<file path="config.mk">
export PLATFORM = asap7
export DESIGN_NAME = pipe_hazard_ctrl
export DESIGN_NICKNAME = d
export VERILOG_FILES = /design/src/rtl/pipe_hazard_ctrl.sv
export SDC_FILE = /design/constraint.sdc
export NUM_CORES = 1
export LEC_CHECK = 0
export BUFFER_PORTS_ARGS = -buffer_cell BUFx2_ASAP7_75t_R
export CORE_UTILIZATION = 55
export CORNER = TC
export CTS_CLUSTER_DIAMETER = 8
export DETAILED_ROUTE_END_ITERATION = 7
export HOLD_SLACK_MARGIN = 15.0
export PLACE_DENSITY = 0.82
export SYNTH_ARGS = -nofsm -noshare
export SYNTH_HDL_FRONTEND = slang
export SYNTH_SLANG_ARGS = --single-unit
export TNS_END_PERCENT = 50
</file>
<file path="constraint.sdc">
# times in ps, capacitances in fF
create_clock -name clk -period 510 [get_ports clk]
set_input_delay 51 -clock clk [delete_from_list [all_inputs] [get_ports clk]]
set_output_delay 51 -clock clk [all_outputs]
set_load 0.5 [all_outputs]
</file>
<file path="src/rtl/pipe_hazard_ctrl.sv">
// ---------------------------------------------------------------------------
// pipe_hazard_ctrl
//   Central stall/flush sequencer for the 5-stage pipeline. It detects
//   load-use hazards and taken branches, sequences multi-cycle data-memory
//   accesses with a req/ack FSM (IDLE/WAIT with timeout abort), and keeps
//   saturating performance counters for memory stall cycles and load-use
//   bubbles.
//
// Parameters
//   TIMEOUT_CYC  max WAIT cycles per dmem access before abort (>=2)
//   CNT_W        width of the performance counters
//
// Ports
//   clk, reset                    clock, synchronous active-high reset
//   id_rs1/id_rs2, *_used         source registers of the ID instruction
//   ex_rd, ex_memRead             destination / load flag of the EX instruction
//   ex_branch_taken               EX resolved a taken branch/jump
//   mem_memRead, mem_memWrite     MEM-stage load / store
//   dmem_ack                      data memory completes the access this cycle
//   dmem_req                      access request to data memory
//   stall_pc/if_id/id_ex/ex_mem   hold the corresponding pipeline register
//   flush_if_id, flush_id_ex      clear the corresponding register to a bubble
//   mem_timeout                   sticky flag: an access was aborted
//   stall_cnt, bubble_cnt         saturating performance counters
//
// All stall/flush/req outputs are combinational (same-cycle); only the FSM,
// wait counter, timeout flag and counters are registered.
// ---------------------------------------------------------------------------
module pipe_hazard_ctrl #(
  parameter int TIMEOUT_CYC = 16,
  parameter int CNT_W       = 32
) (
  input  logic             clk,
  input  logic             reset,
  input  logic [4:0]       id_rs1,
  input  logic [4:0]       id_rs2,
  input  logic             id_rs1_used,
  input  logic             id_rs2_used,
  input  logic [4:0]       ex_rd,
  input  logic             ex_memRead,
  input  logic             ex_branch_taken,
  input  logic             mem_memRead,
  input  logic             mem_memWrite,
  input  logic             dmem_ack,
  output logic             dmem_req,
  output logic             stall_pc,
  output logic             stall_if_id,
  output logic             stall_id_ex,
  output logic             stall_ex_mem,
  output logic             flush_if_id,
  output logic             flush_id_ex,
  output logic             mem_timeout,
  output logic [CNT_W-1:0] stall_cnt,
  output logic [CNT_W-1:0] bubble_cnt
);

  localparam int WCNT_W = (TIMEOUT_CYC > 2) ? $clog2(TIMEOUT_CYC) : 1;
  localparam logic [WCNT_W-1:0] WCNT_LAST = WCNT_W'(TIMEOUT_CYC - 1);

  typedef enum logic {
    S_IDLE = 1'b0,
    S_WAIT = 1'b1
  } state_t;

  state_t            state;
  logic [WCNT_W-1:0] waitCnt;
  logic              memTimeout;
  logic [CNT_W-1:0]  stallCnt;
  logic [CNT_W-1:0]  bubbleCnt;

  logic memOp;
  logic toutHit;
  logic memBusy;
  logic loadUse;
  logic bubbleIns;

  // Counters stick at all-ones instead of wrapping.
  function automatic logic [CNT_W-1:0] satInc(input logic [CNT_W-1:0] v);
    return (&v) ? v : v + CNT_W'(1);
  endfunction

  assign memOp   = mem_memRead | mem_memWrite;
  assign toutHit = (state == S_WAIT) && !dmem_ack && (waitCnt == WCNT_LAST);

  // The ack cycle and the abort cycle both release the pipe.
  assign memBusy = ((state == S_IDLE) && memOp && !dmem_ack) ||
                   ((state == S_WAIT) && !dmem_ack && !toutHit);

  // x0 is hardwired to zero, so a load targeting it never creates a hazard.
  assign loadUse = ex_memRead && (ex_rd != 5'd0) &&
                   ((id_rs1_used && (id_rs1 == ex_rd)) ||
                    (id_rs2_used && (id_rs2 == ex_rd)));

  // A bubble is only inserted when neither a memory stall nor a branch
  // flush takes precedence.
  assign bubbleIns = !memBusy && !ex_branch_taken && loadUse;

  always_comb begin
    dmem_req     = 1'b0;
    stall_pc     = 1'b0;
    stall_if_id  = 1'b0;
    stall_id_ex  = 1'b0;
    stall_ex_mem = 1'b0;
    flush_if_id  = 1'b0;
    flush_id_ex  = 1'b0;
    if (!reset) begin
      dmem_req = (state == S_WAIT) || memOp;
      if (memBusy) begin
        // Freeze the whole pipe; branch and load-use wait for release.
        stall_pc     = 1'b1;
        stall_if_id  = 1'b1;
        stall_id_ex  = 1'b1;
        stall_ex_mem = 1'b1;
      end else if (ex_branch_taken) begin
        // Wrong-path instructions in IF/ID and ID/EX are squashed; this also
        // kills any load-use consumer.
        flush_if_id = 1'b1;
        flush_id_ex = 1'b1;
      end else if (loadUse) begin
        stall_pc    = 1'b1;
        stall_if_id = 1'b1;
        flush_id_ex = 1'b1;
      end
    end
  end

  always_ff @(posedge clk) begin
    if (reset) begin
      state      <= S_IDLE;
      waitCnt    <= '0;
      memTimeout <= 1'b0;
      stallCnt   <= '0;
      bubbleCnt  <= '0;
    end else begin
      case (state)
        S_IDLE: begin
          if (memOp && !dmem_ack) begin
            state   <= S_WAIT;
            waitCnt <= '0;
          end
        end
        S_WAIT: begin
          if (dmem_ack) begin
            state <= S_IDLE;
          end else if (toutHit) begin
            state      <= S_IDLE;
            memTimeout <= 1'b1;
          end else begin
            waitCnt <= waitCnt + WCNT_W'(1);
          end
        end
      endcase
      if (memBusy) begin
        stallCnt <= satInc(stallCnt);
      end
      if (bubbleIns) begin
        bubbleCnt <= satInc(bubbleCnt);
      end
    end
  end

  assign mem_timeout = memTimeout;
  assign stall_cnt   = stallCnt;
  assign bubble_cnt  = bubbleCnt;

endmodule

</file>
<file path="asap7_excerpts/config.mk">
# Excerpt of asap7/config.mk
# A value set with ?= is a default, which the design's own settings replace.
export DONT_USE_CELLS          = *x1p*_ASAP7* *xp*_ASAP7*
export DONT_USE_CELLS          += SDF* ICG*
export IO_PLACER_H             ?= M4
export IO_PLACER_V             ?= M5
export MIN_ROUTING_LAYER       ?= M2
export MIN_CLK_ROUTING_LAYER   ?= M4
export MAX_ROUTING_LAYER       ?= M7
</file>
<file path="asap7_excerpts/tech.lef">
# Excerpt of asap7/lef/asap7_tech_1x_201209.lef
LAYER M2
  TYPE ROUTING ;
  DIRECTION HORIZONTAL ;
  WIDTH 0.018 ;
  PITCH 0.045 0.036 ;
END M2
LAYER M3
  TYPE ROUTING ;
  DIRECTION VERTICAL ;
  PITCH 0.036 ;
  WIDTH 0.018 ;
END M3
LAYER M4
  TYPE ROUTING ;
  DIRECTION HORIZONTAL ;
  PITCH 0.048 ;
  WIDTH 0.024 ;
END M4
LAYER M5
  TYPE ROUTING ;
  DIRECTION VERTICAL ;
  PITCH 0.048 ;
  WIDTH 0.024 ;
END M5
LAYER M6
  TYPE ROUTING ;
  DIRECTION HORIZONTAL ;
  PITCH 0.064 ;
  WIDTH 0.032 ;
END M6
LAYER M7
  TYPE ROUTING ;
  DIRECTION VERTICAL ;
  PITCH 0.064 ;
  WIDTH 0.032 ;
  TYPE ROUTING ;
  DIRECTION VERTICAL ;
END M7
# Excerpt of asap7/lef/asap7sc7p5t_28_R_1x_220121a.lef
SITE asap7sc7p5t
  CLASS CORE ;
  SIZE 0.054 BY 0.270 ;
END asap7sc7p5t
</file>
<file path="asap7_excerpts/setRC.tcl">
# Excerpt of asap7/setRC.tcl
# Resistance in kohm and capacitance in fF, per um of wire. Final timing uses extracted values instead.
set_layer_rc -layer M2 -resistance 4.62311E-02 -capacitance 1.84542E-01
set_layer_rc -layer M3 -resistance 3.63251E-02 -capacitance 1.53955E-01
set_layer_rc -layer M4 -resistance 2.03083E-02 -capacitance 1.89434E-01
set_layer_rc -layer M5 -resistance 1.93005E-02 -capacitance 1.71593E-01
set_layer_rc -layer M6 -resistance 1.18619E-02 -capacitance 1.76146E-01
set_layer_rc -layer M7 -resistance 1.25311E-02 -capacitance 1.47030E-01
set_wire_rc -signal -resistance 3.23151E-02 -capacitance 1.73323E-01
set_wire_rc -clock -resistance 5.13971E-02 -capacitance 1.44549E-01
</file>
<file path="asap7_excerpts/cells.lib">
/* Excerpt of the cell library that the flow read, with its values unchanged. It holds, for a
   selection of cell families, the type with the most instances after synthesis (run 1). It also
   covers part of the worst setup path after synthesis (run 1). Some of that path's arcs have their
   delay table, with only the index points near the path's slews and loads. The other tables are
   samples, cut to their first index points. All files have the units and conditions of the first.
   Other cells, attributes and tables are omitted. */
/* asap7/lib/NLDM/asap7sc7p5t_INVBUF_RVT_TT_nldm_220122.lib.gz */
library (asap7sc7p5t_INVBUF_RVT_TT_nldm_211120) {
  delay_model : table_lookup;
  capacitive_load_unit (1,ff);
  leakage_power_unit : "1pW";
  time_unit : "1ps";
  voltage_unit : "1V";
  nom_temperature : 25;
  nom_voltage : 0.7;
  operating_conditions (PVT_0P7V_25C) {
    process : 1;
    temperature : 25;
    voltage : 0.7;
  }
  cell (INVx1_ASAP7_75t_R) {
    area : 0.04374;
    leakage_power () {
      value : 51.1588;
    }
    pin (Y) {
      direction : output;
      function : "!A";
      max_capacitance : 46.08;
    }
    pin (A) {
      direction : input;
      capacitance : 0.619928;
      rise_capacitance : 0.619928;
      fall_capacitance : 0.619647;
    }
  }
}
/* asap7/lib/NLDM/asap7sc7p5t_SEQ_RVT_TT_nldm_220123.lib */
library (asap7sc7p5t_SEQ_RVT_TT_nldm_220123) {
  lu_table_template (delay_template_7x7) {
    variable_1 : input_net_transition;
    variable_2 : total_output_net_capacitance;
  }
  power_lut_template (passive_power_template_7x1) {
    variable_1 : input_transition_time;
  }
  cell (DFFHQNx1_ASAP7_75t_R) {
    area : 0.2916;
    leakage_power () {
      value : 229.737;
    }
    pin (QN) {
      direction : output;
      function : "IQN";
      max_capacitance : 46.08;
      timing () {
        related_pin : "CLK";
        timing_sense : non_unate;
        timing_type : rising_edge;
        cell_fall (delay_template_7x7) {
          index_1 ("5, 10, 20");
          index_2 ("2.88, 5.76, 11.52");
          values ( \
            "58.9449, 71.3712, 92.0028", \
            "60.6831, 73.1098, 93.7363", \
            "63.9543, 76.3841, 97.0178" \
          );
        }
      }
    }
    pin (CLK) {
      direction : input;
      capacitance : 0.474736;
      rise_capacitance : 0.474467;
      fall_capacitance : 0.474736;
      internal_power () {
        when : "(!D * !QN)";
        fall_power (passive_power_template_7x1) {
          index_1 ("5, 10, 20");
          values ( \
            "0.573837, 0.570405, 0.564506" \
          );
        }
      }
    }
    pin (D) {
      direction : input;
      capacitance : 0.558822;
      rise_capacitance : 0.558822;
      fall_capacitance : 0.555706;
    }
    ff (IQN,IQNN) {
      clocked_on : "CLK";
      next_state : "!D";
    }
  }
}
/* asap7/lib/NLDM/asap7sc7p5t_SIMPLE_RVT_TT_nldm_211120.lib.gz */
library (asap7sc7p5t_SIMPLE_RVT_TT_nldm_211120) {
  lu_table_template (delay_template_7x7_x1) {
    variable_1 : input_net_transition;
    variable_2 : total_output_net_capacitance;
  }
  power_lut_template (power_template_7x7_x1) {
    variable_1 : input_transition_time;
    variable_2 : total_output_net_capacitance;
  }
  cell (AND3x1_ASAP7_75t_R) {
    area : 0.08748;
    leakage_power () {
      value : 100.76;
    }
    pin (Y) {
      direction : output;
      function : "(A * B * C)";
      max_capacitance : 46.08;
      internal_power () {
        related_pin : "C";
        rise_power (power_template_7x7_x1) {
          index_1 ("5, 10, 20");
          index_2 ("0.72, 1.44");
          values ( \
            "0.0961498, 0.100344", \
            "0.092988, 0.09699", \
            "0.0883267, 0.0919577" \
          );
        }
      }
    }
    pin (A) {
      direction : input;
      capacitance : 0.589755;
      rise_capacitance : 0.589102;
      fall_capacitance : 0.589755;
    }
    pin (B) {
      direction : input;
      capacitance : 0.553015;
      rise_capacitance : 0.553015;
      fall_capacitance : 0.541101;
    }
    pin (C) {
      direction : input;
      capacitance : 0.55229;
      rise_capacitance : 0.55229;
      fall_capacitance : 0.539277;
    }
  }
  cell (AND3x2_ASAP7_75t_R) {
    area : 0.10206;
    pin (Y) {
      direction : output;
      function : "(A * B * C)";
      max_capacitance : 92.16;
      timing () {
        related_pin : "C";
        timing_sense : positive_unate;
        timing_type : combinational;
        cell_rise (delay_template_7x7_x1) {
          index_1 ("10, 20");
          index_2 ("1.44, 2.88");
          values ( \
            "29.4697, 33.7003", \
            "31.2282, 35.4503" \
          );
        }
      }
    }
    pin (A) {
      direction : input;
      capacitance : 0.590458;
      rise_capacitance : 0.589166;
      fall_capacitance : 0.590458;
    }
    pin (B) {
      direction : input;
      capacitance : 0.550805;
      rise_capacitance : 0.550805;
      fall_capacitance : 0.539369;
    }
    pin (C) {
      direction : input;
      capacitance : 0.584114;
      rise_capacitance : 0.584114;
      fall_capacitance : 0.571866;
    }
  }
  cell (NAND2x1_ASAP7_75t_R) {
    area : 0.08748;
    pin (Y) {
      direction : output;
      function : "(!A) + (!B)";
      max_capacitance : 46.08;
      timing () {
        related_pin : "B";
        timing_sense : negative_unate;
        timing_type : combinational;
        cell_rise (delay_template_7x7_x1) {
          index_1 ("5, 10, 20");
          index_2 ("0.72, 1.44, 2.88");
          values ( \
            "8.419, 11.4826, 17.3441", \
            "10.162, 13.1686, 19.0423", \
            "13.3084, 16.7799, 22.6515" \
          );
        }
      }
    }
    pin (A) {
      direction : input;
      capacitance : 0.990183;
      rise_capacitance : 0.990183;
      fall_capacitance : 0.953971;
    }
    pin (B) {
      direction : input;
      capacitance : 0.990331;
      rise_capacitance : 0.988843;
      fall_capacitance : 0.990331;
    }
  }
  cell (OR2x2_ASAP7_75t_R) {
    area : 0.08748;
    pin (Y) {
      direction : output;
      function : "(A) + (B)";
      max_capacitance : 92.16;
      timing () {
        related_pin : "B";
        timing_sense : positive_unate;
        timing_type : combinational;
        cell_fall (delay_template_7x7_x1) {
          index_1 ("20, 40");
          index_2 ("1.44, 2.88, 5.76");
          values ( \
            "27.3217, 30.7461, 36.4453", \
            "33.2661, 36.7419, 42.4701" \
          );
        }
      }
    }
    pin (A) {
      direction : input;
      capacitance : 0.506717;
      rise_capacitance : 0.495458;
      fall_capacitance : 0.506717;
    }
    pin (B) {
      direction : input;
      capacitance : 0.520764;
      rise_capacitance : 0.520764;
      fall_capacitance : 0.519559;
    }
  }
  cell (OR3x1_ASAP7_75t_R) {
    area : 0.08748;
    leakage_power () {
      value : 98.7865;
    }
    pin (Y) {
      direction : output;
      function : "(A) + (B) + (C)";
      max_capacitance : 46.08;
    }
    pin (A) {
      direction : input;
      capacitance : 0.591509;
      rise_capacitance : 0.591509;
      fall_capacitance : 0.589412;
    }
    pin (B) {
      direction : input;
      capacitance : 0.553062;
      rise_capacitance : 0.541743;
      fall_capacitance : 0.553062;
    }
    pin (C) {
      direction : input;
      capacitance : 0.553348;
      rise_capacitance : 0.540973;
      fall_capacitance : 0.553348;
    }
  }
  cell (OR4x1_ASAP7_75t_R) {
    area : 0.10206;
    pin (Y) {
      direction : output;
      function : "(A) + (B) + (C) + (D)";
      max_capacitance : 46.08;
      timing () {
        related_pin : "D";
        timing_sense : positive_unate;
        timing_type : combinational;
        cell_fall (delay_template_7x7_x1) {
          index_1 ("10, 20, 40");
          index_2 ("1.44, 2.88");
          values ( \
            "41.7428, 48.3407", \
            "43.6281, 50.2253", \
            "47.0284, 53.5922" \
          );
        }
      }
    }
    pin (A) {
      direction : input;
      capacitance : 0.596175;
      rise_capacitance : 0.596175;
      fall_capacitance : 0.592498;
    }
    pin (B) {
      direction : input;
      capacitance : 0.551855;
      rise_capacitance : 0.541074;
      fall_capacitance : 0.551855;
    }
    pin (C) {
      direction : input;
      capacitance : 0.547777;
      rise_capacitance : 0.537029;
      fall_capacitance : 0.547777;
    }
    pin (D) {
      direction : input;
      capacitance : 0.567232;
      rise_capacitance : 0.554792;
      fall_capacitance : 0.567232;
    }
  }
  cell (OR5x1_ASAP7_75t_R) {
    area : 0.11664;
    pin (Y) {
      direction : output;
      function : "(A) + (B) + (C) + (D) + (E)";
      max_capacitance : 46.08;
      timing () {
        related_pin : "B";
        timing_sense : positive_unate;
        timing_type : combinational;
        cell_fall (delay_template_7x7_x1) {
          index_1 ("10, 20, 40");
          index_2 ("2.88, 5.76");
          values ( \
            "53.1285, 65.0112", \
            "55.2629, 67.1346", \
            "59.5825, 71.4489" \
          );
        }
      }
    }
    pin (A) {
      direction : input;
      capacitance : 0.516661;
      rise_capacitance : 0.516661;
      fall_capacitance : 0.515297;
    }
    pin (B) {
      direction : input;
      capacitance : 0.469667;
      rise_capacitance : 0.458156;
      fall_capacitance : 0.469667;
    }
    pin (C) {
      direction : input;
      capacitance : 0.468006;
      rise_capacitance : 0.456165;
      fall_capacitance : 0.468006;
    }
    pin (D) {
      direction : input;
      capacitance : 0.468636;
      rise_capacitance : 0.457041;
      fall_capacitance : 0.468636;
    }
    pin (E) {
      direction : input;
      capacitance : 0.505944;
      rise_capacitance : 0.493509;
      fall_capacitance : 0.505944;
    }
  }
}
</file>
* The excerpt's cells in the synthesized netlist (run 1)
** Cells by type
- DFFHQNx1 :: number 70, area 20.412 um2
- INVx1 :: number 70, area 3.062 um2
- AND3x1 :: number 37, area 3.237 um2
- OR3x1 :: number 30, area 2.624 um2
- OR4x1 :: number 22, area 2.245 um2
- NAND2x1 :: number 22, area 1.925 um2
- OR2x2 :: number 13, area 1.137 um2
- OR5x1 :: number 7, area 0.816 um2
- AND3x2 :: number 1, area 0.102 um2
- other types (24) :: number 155, area 17.831 um2
- all cells :: number 427, area 53.392 um2

* Slew, load and delay along the worst setup path after synthesis (run 1)
OpenSTA, ideal clock, no wires.
** Start of the path
- Kind :: register -> register
- Launch clock arrival :: 0.0 ps
** Arc by arc
- DFFHQNx1 :: pins CLK -> QN, edge in and out rise -> fall, input transition 0.0 ps, fanout 5, output load 3.14 fF, cell delay 58.3 ps, arrival at the output 58.3 ps
- OR5x1 :: pins B -> Y, edge in and out fall -> fall, input transition 36.6 ps, fanout 5, output load 3.24 fF, cell delay 60.3 ps, arrival at the output 118.7 ps
- OR4x2 :: pins C -> Y, edge in and out fall -> fall, input transition 33.9 ps, fanout 5, output load 3.90 fF, cell delay 57.9 ps, arrival at the output 176.5 ps
- OR5x2 :: pins C -> Y, edge in and out fall -> fall, input transition 26.2 ps, fanout 5, output load 3.18 fF, cell delay 63.7 ps, arrival at the output 240.2 ps
- OR4x1 :: pins D -> Y, edge in and out fall -> fall, input transition 26.8 ps, fanout 4, output load 2.60 fF, cell delay 50.1 ps, arrival at the output 290.3 ps
- OR2x2 :: pins B -> Y, edge in and out fall -> fall, input transition 27.1 ps, fanout 2, output load 1.53 fF, cell delay 29.6 ps, arrival at the output 320.0 ps
- NAND2x1 :: pins B -> Y, edge in and out fall -> rise, input transition 12.0 ps, fanout 1, output load 0.58 fF, cell delay 10.2 ps, arrival at the output 330.2 ps
- AND3x2 :: pins C -> Y, edge in and out rise -> rise, input transition 18.2 ps, fanout 1, output load 0.56 fF, cell delay 28.3 ps, arrival at the output 358.5 ps
** End of the path
- Data arrival time :: 358.5 ps
- Required time :: 489.8 ps
- Slack :: 131.3 ps

==> results.yml, run 1 <==
route:
  drt_iter0_markers: 134
  drtAntennaViolNets: 0
  wl_m2_um: 388
  wl_m3_um: 469
  via_per_inst: 6.71
  vias: 4004
  wl_m4_um: 119
  drtPass1Iterations: 4
  routed_wl_mm: 1.03
  route.detailed.drc: 0
  wire_per_inst_um: 1.73
timing:
  postLayoutSetupSlackWorst_ps: 56.0
  hold_ws_ps: 27.3
  fin_crit_ps: 454
  setup_viol: 0
  rsz0062_at_grt: "false"
  finClkSkew_ps: 6.22
  worst_slew_pin_slew_ps: 127
  fin_setup_tns_ps: 0
  hold_viol: 0
  final_max_slew_viol_count: 0
  max_slew_margin: 0.604
  fin_crit_sh: 0.890
  max_freq_mhz: 2200
floorplanning:
  die-area_um2: 140
  core_um2: 95.0
  die_w_um: 11.9
  ioPinCount: 96
  num_rows: 36
  die_y_um: 11.9
  initial_utilization: 0.562
placement:
  place_congestion: 0.534
  post-place-cells: 579
  dp_hpwl_um: 788
  dp_slack_ps: 65.2
  port_buffers: 95
  place_area_um2: 61.1
global_routing:
  grt_pass1_wl_mm: 1.68
  grt_pass1_vias: 3780
  grt_usage: 0.0919
  grt_max_degree: 34
  gr-total-overflow: 0
synthesis:
  syn_area_um2: 53.4
  synth_warnings: 1
  synth_fp_nets: 451
  synth_ff_type: "DFFHQNx1"
  synthesis.instances: 427
  ys_ff_latch: 70
  ys_async_sr_fraction: 0
  synth_seq_area_share: 0.382
  synth_top_area_share: 0.382
  yosysUniqueCellTypes: 33
  yosys-top-cells-count: "DFFHQNx1, INVx1, AND3x1, OR3x1, XNOR2x2"
  yosys.area.top_type: "DFFHQNx1"
  synth_area_leaders: "DFFHQNx1, XNOR2x2, AND3x1"
  avgSynthCellArea_um2: 0.125
cts:
  htreeDepth: 3
  cts-resized-gates: 0
  clk_pin_slew_worst_paths_ps: 38
  clk_path_buf_depth: 2
  cts.sinks: 70
  cts_tree: "built"
  cts-root-buf: "BUFx2"
  clock_latency_ps: 66
  cts_buffers: 9
setup_path:
  rrSetupSlack_ps: 56
  worst_ep_required_time_ps: 563
  worstPathMaxFanout: 29
  cp-start-kind: "flop"
  critPathKind: "reg -> reg"
  crit_arrival_ps: 507
  reg2reg_depth: 7
  critPathCaptureType: "flop"
  r2r_end: "bubble_cnt[17]"
  r2r-start: "bubble_cnt[0]"
final_layout:
  multi_input_area_um2: 28.5
  final_util: 0.668
  seq_area_um2: 20.4
  areaGrowthSynthToFinish_pct: 18.9
  antenna_cells: 0
  nets: 544
  finalInstanceArea_um2: 63.5
  layout.cells.non_filler: 597
  nFillCells: 509
  drive_gt1_frac: 0.377
worst_hold_path:
  hp-class: "in -> reg"
  min_from: "dmem_ack"
  hold_end: "mem_timeout"
  min_path_cells: 4
run_status:
  status: "complete, no violations"
power:
  p_per_area_nw_per_um2: 5090
  power.leakage_nw: 60.5
  peakVddDrop_mv: 1.79
  finalPower_mw: 0.323
job:
  max-cap-violations: 0
==> cell families (layout without fill, tap and decap cells) <==
group,Yosys count,in the layout,share of synthesized area
AO/OA/AOI/OAI,69,69,0.149
XOR/XNOR,23,23,0.0691
buffers and inverters,86,184,0.0830
flip-flops,70,70,0.382
AND/OR/NAND/NOR,179,179,0.316
==> routing by layer <==
layer | part of all wire | GRT usage | vias to the layer above
M6 | 0 | 0 | 0
M3 | 0.46 | 0.168 | 212
M2 | 0.38 | 0.203 | 2103
M1 | - | - | 1630
M4 | 0.12 | 0.0419 | 59
M7 | 0 | 0 | -
M5 | 0.051 | 0.0422 | 0
==> report_power, final <==
| group | total, mW | internal [mW] | switching (mW) | leakage, nW |
|---|---|---|---|---|
| Clock | 0.139 | 0.0778 | 0.0607 | 2.95 |
| Combinational | 0.0207 | 0.0105 | 0.0102 | 42.2 |
| Sequential | 0.164 | 0.163 | 0.00164 | 15.3 |
==> repair_timing <==
item	CTS	global route
hold endpoints to repair	2	0
hold buffers	2	0
setup buffers	0	0
setup endpoints to repair	0	0
==> cells in the final DEF (no fill, tap or decap), drive strengths merged, types with 6 or more instances in the layout <==
cell type	instances
AND2	18
AND3	38
AO21	11
BUF	112
DFFHQN	70
INV	72
NAND2	23
NOR2	17
NOR3	6
OA21	12
OA211	12
OAI21	20
OR2	13
OR3	30
OR4	23
OR5	8
XNOR2	23
==> layout make-up <==
type / count / share of cell area
Clock buffer: 14 / 0.0324
Clock inverter: 2 / 0.00230
Inverter: 70 / 0.0485
Multi-Input combinational cell: 271 / 0.450
Sequential cell: 70 / 0.321
Tap cell: 72 / 0.0331
Timing Repair Buffer: 98 / 0.113
==> worst max-delay path, cell delays in order, from the launching register on <==
cell,delay [ps]
DFFHQNx1,78
OR4x1,55
OR5x1,81
OR4x1,55
OA21x2,40
NAND2x2,63
OR3x1,37
AND3x1,26
==> state kept, by name, summed over array words and instances (netlist names) <==
name         flops
state            1
bubble_cnt      32
mem_timeout      1
stall_cnt       32
waitCnt          4
==> worst max-delay path by stage <==
stage / from / to / slack [ps] / cells after the start
detailed placement: bubble_cnt[0] / bubble_cnt[2] / 65 / 7
CTS: bubble_cnt[0] / bubble_cnt[2] / 58 / 7
global route: bubble_cnt[0] / bubble_cnt[2] / 40 / 7
floorplan: stall_cnt[1] / stall_cnt[29] / 131 / 7
finish: bubble_cnt[0] / bubble_cnt[17] / 56 / 7
global placement: bubble_cnt[0] / bubble_cnt[17] / 75 / 7
No activity file was read; power rests on OpenSTA's default activity.
==> inputs of run 2 (changes only) <==
CAP_MARGIN = 20   (was default)
clock period = 430 ps   (was 510 ps; I/O delays follow)
==> run 2 against run 1 <==
Clock-buffer cell count unchanged. Clock skew up 0.73 ps. Setup slack worse by 26 ps. Global-route usage down 0.19 points. Sequential power up 19%. Total power up 3.5%. Core utilization down 0.12 points. First-iteration DRC count down 8.2%. Design area down 0.18%. Critical path depth unchanged. Sequential cell count unchanged. Critical endpoint is now stall_cnt[29]. Largest cell class unchanged.
==> results.yml, run 2 (same netlist as run 1, synthesis figures left out) <==
timing:
  rsz0062_at_grt: "false"
  setup_viol: 0
  fin_crit_ps: 400
  hold_viol: 0
  worst_slew_pin_slew_ps: 109
  max_slew_margin: 0.659
  max_freq_mhz: 2500
  finClkSkew_ps: 6.94
  fin_setup_tns_ps: 0
  fin_crit_sh: 0.929
  postLayoutSetupSlackWorst_ps: 30.3
  final_max_slew_viol_count: 0
floorplanning:
  die-area_um2: 140
  core_um2: 95.0
  die_y_um: 11.9
  die_w_um: 11.9
  ioPinCount: 96
  initial_utilization: 0.562
  num_rows: 36
final_layout:
  drive_gt1_frac: 0.385
  final_common_cell: "BUFx2"
  final_cell_mix: "BUFx2, DFFHQNx1, INVx1, AND3x1, OR3x1"
  antenna_cells: 0
  nets: 551
  final_util: 0.667
  areaGrowthSynthToFinish_pct: 18.7
  layout.cells.non_filler: 604
route:
  via_per_inst: 6.69
  routed_wl_mm: 1.03
  wl_m3_um: 465
  drtAntennaViolNets: 0
  wl_m4_um: 122
  vias: 4042
  wl_m2_um: 388
  drtPass1Iterations: 4
  drt_iter0_markers: 123
  route.detailed.drc: 0
  wire_per_inst_um: 1.70
cts:
  clk_path_buf_depth: 2
  cts_tree: "built"
  clock_latency_ps: 67
  cts_buffers: 9
  cts.sinks: 70
  cts-root-buf: "BUFx2"
  clk_pin_slew_worst_paths_ps: 38
  htreeDepth: 3
  cts_setup_buffers: 0
setup_path:
  worst_ep_required_time_ps: 482
  rrSetupSlack_ps: 30
  cp-start-kind: "flop"
  crit_arrival_ps: 452
  worstPathMaxFanout: 6
  critPathKind: "reg -> reg"
  critPathCaptureType: "flop"
global_routing:
  grt_pass1_vias: 3794
  gr-total-overflow: 0
  grt_max_degree: 37
  grt_usage: 0.0900
  grt_pass1_wl_mm: 1.64
power:
  peakVddDrop_mv: 1.79
  finalPower_mw: 0.335
  power.leakage_nw: 60.6
  p_per_area_nw_per_um2: 5280
placement:
  place_congestion: 0.535
  dp_slack_ps: 34.7
  port_buffers: 95
  post-place-cells: 585
  dp_hpwl_um: 793
job:
  max-cap-violations: 0
worst_hold_path:
  hp-class: "in -> reg"
run_status:
  status: "complete, no violations"
-- run 2: stage by stage --
step | hold WS [ps] | instance area, um^2
2_1_floorplan | 52.2 | 53.4
3_3_place_gp | 57.0 | 61.7
3_5_place_dp | 57.3 | 61.7
4_1_cts | 24.5 | 63.4
5_1_grt | 22.4 | 63.4
6_report | 26.0 | 63.4
-- run 2: worst paths after layout --
check,start,endpoint,cells past startpoint
worst max-delay path,stall_cnt[14],stall_cnt[29],7
worst min-delay path,reset,stall_cnt[31],3
worst max register to register,stall_cnt[14],stall_cnt[29],7
worst min register to register,bubble_cnt[18],bubble_cnt[18],1
-- run 2: final cells by class --
type                    instances  area (um^2)
well taps                      72         2.10
clock buffers                  14         1.28
flip-flops and latches         70         20.4
repair buffers                105         7.81
clock inverters                 2        0.146
multi-input cells             271         28.5
fillers                       487         31.6
inverters                      70         3.08
-- run 2: repair_timing --
item	in CTS	in global routing
resized for setup	0	0
endpoints found under the hold margin	8	0
hold buffers	3	0
-- run 2: report_power, final --
group	switching [mW]	internal, mW
sequential	0.00196	0.193
clock	0.0677	0.0473
combinational	0.0121	0.0128
-- run 2: per-layer routing --
metal  global-route usage  part of all wire  vias up
M6                      0                 0        0
M2                  0.198              0.38     2096
M4                 0.0465              0.12       57
M3                  0.164              0.45      245
M1                      -                 -     1644
M5                 0.0364             0.048        0
M7                      0                 0        -
-- run 2: critical path: stages, from the launching register on --
cell      delay, ps
DFFHQNx1         74
OR4x1            56
OR4x1            60
OR5x2            70
OR4x1            52
OR2x2            31
NAND2x1          11
AND3x2           29
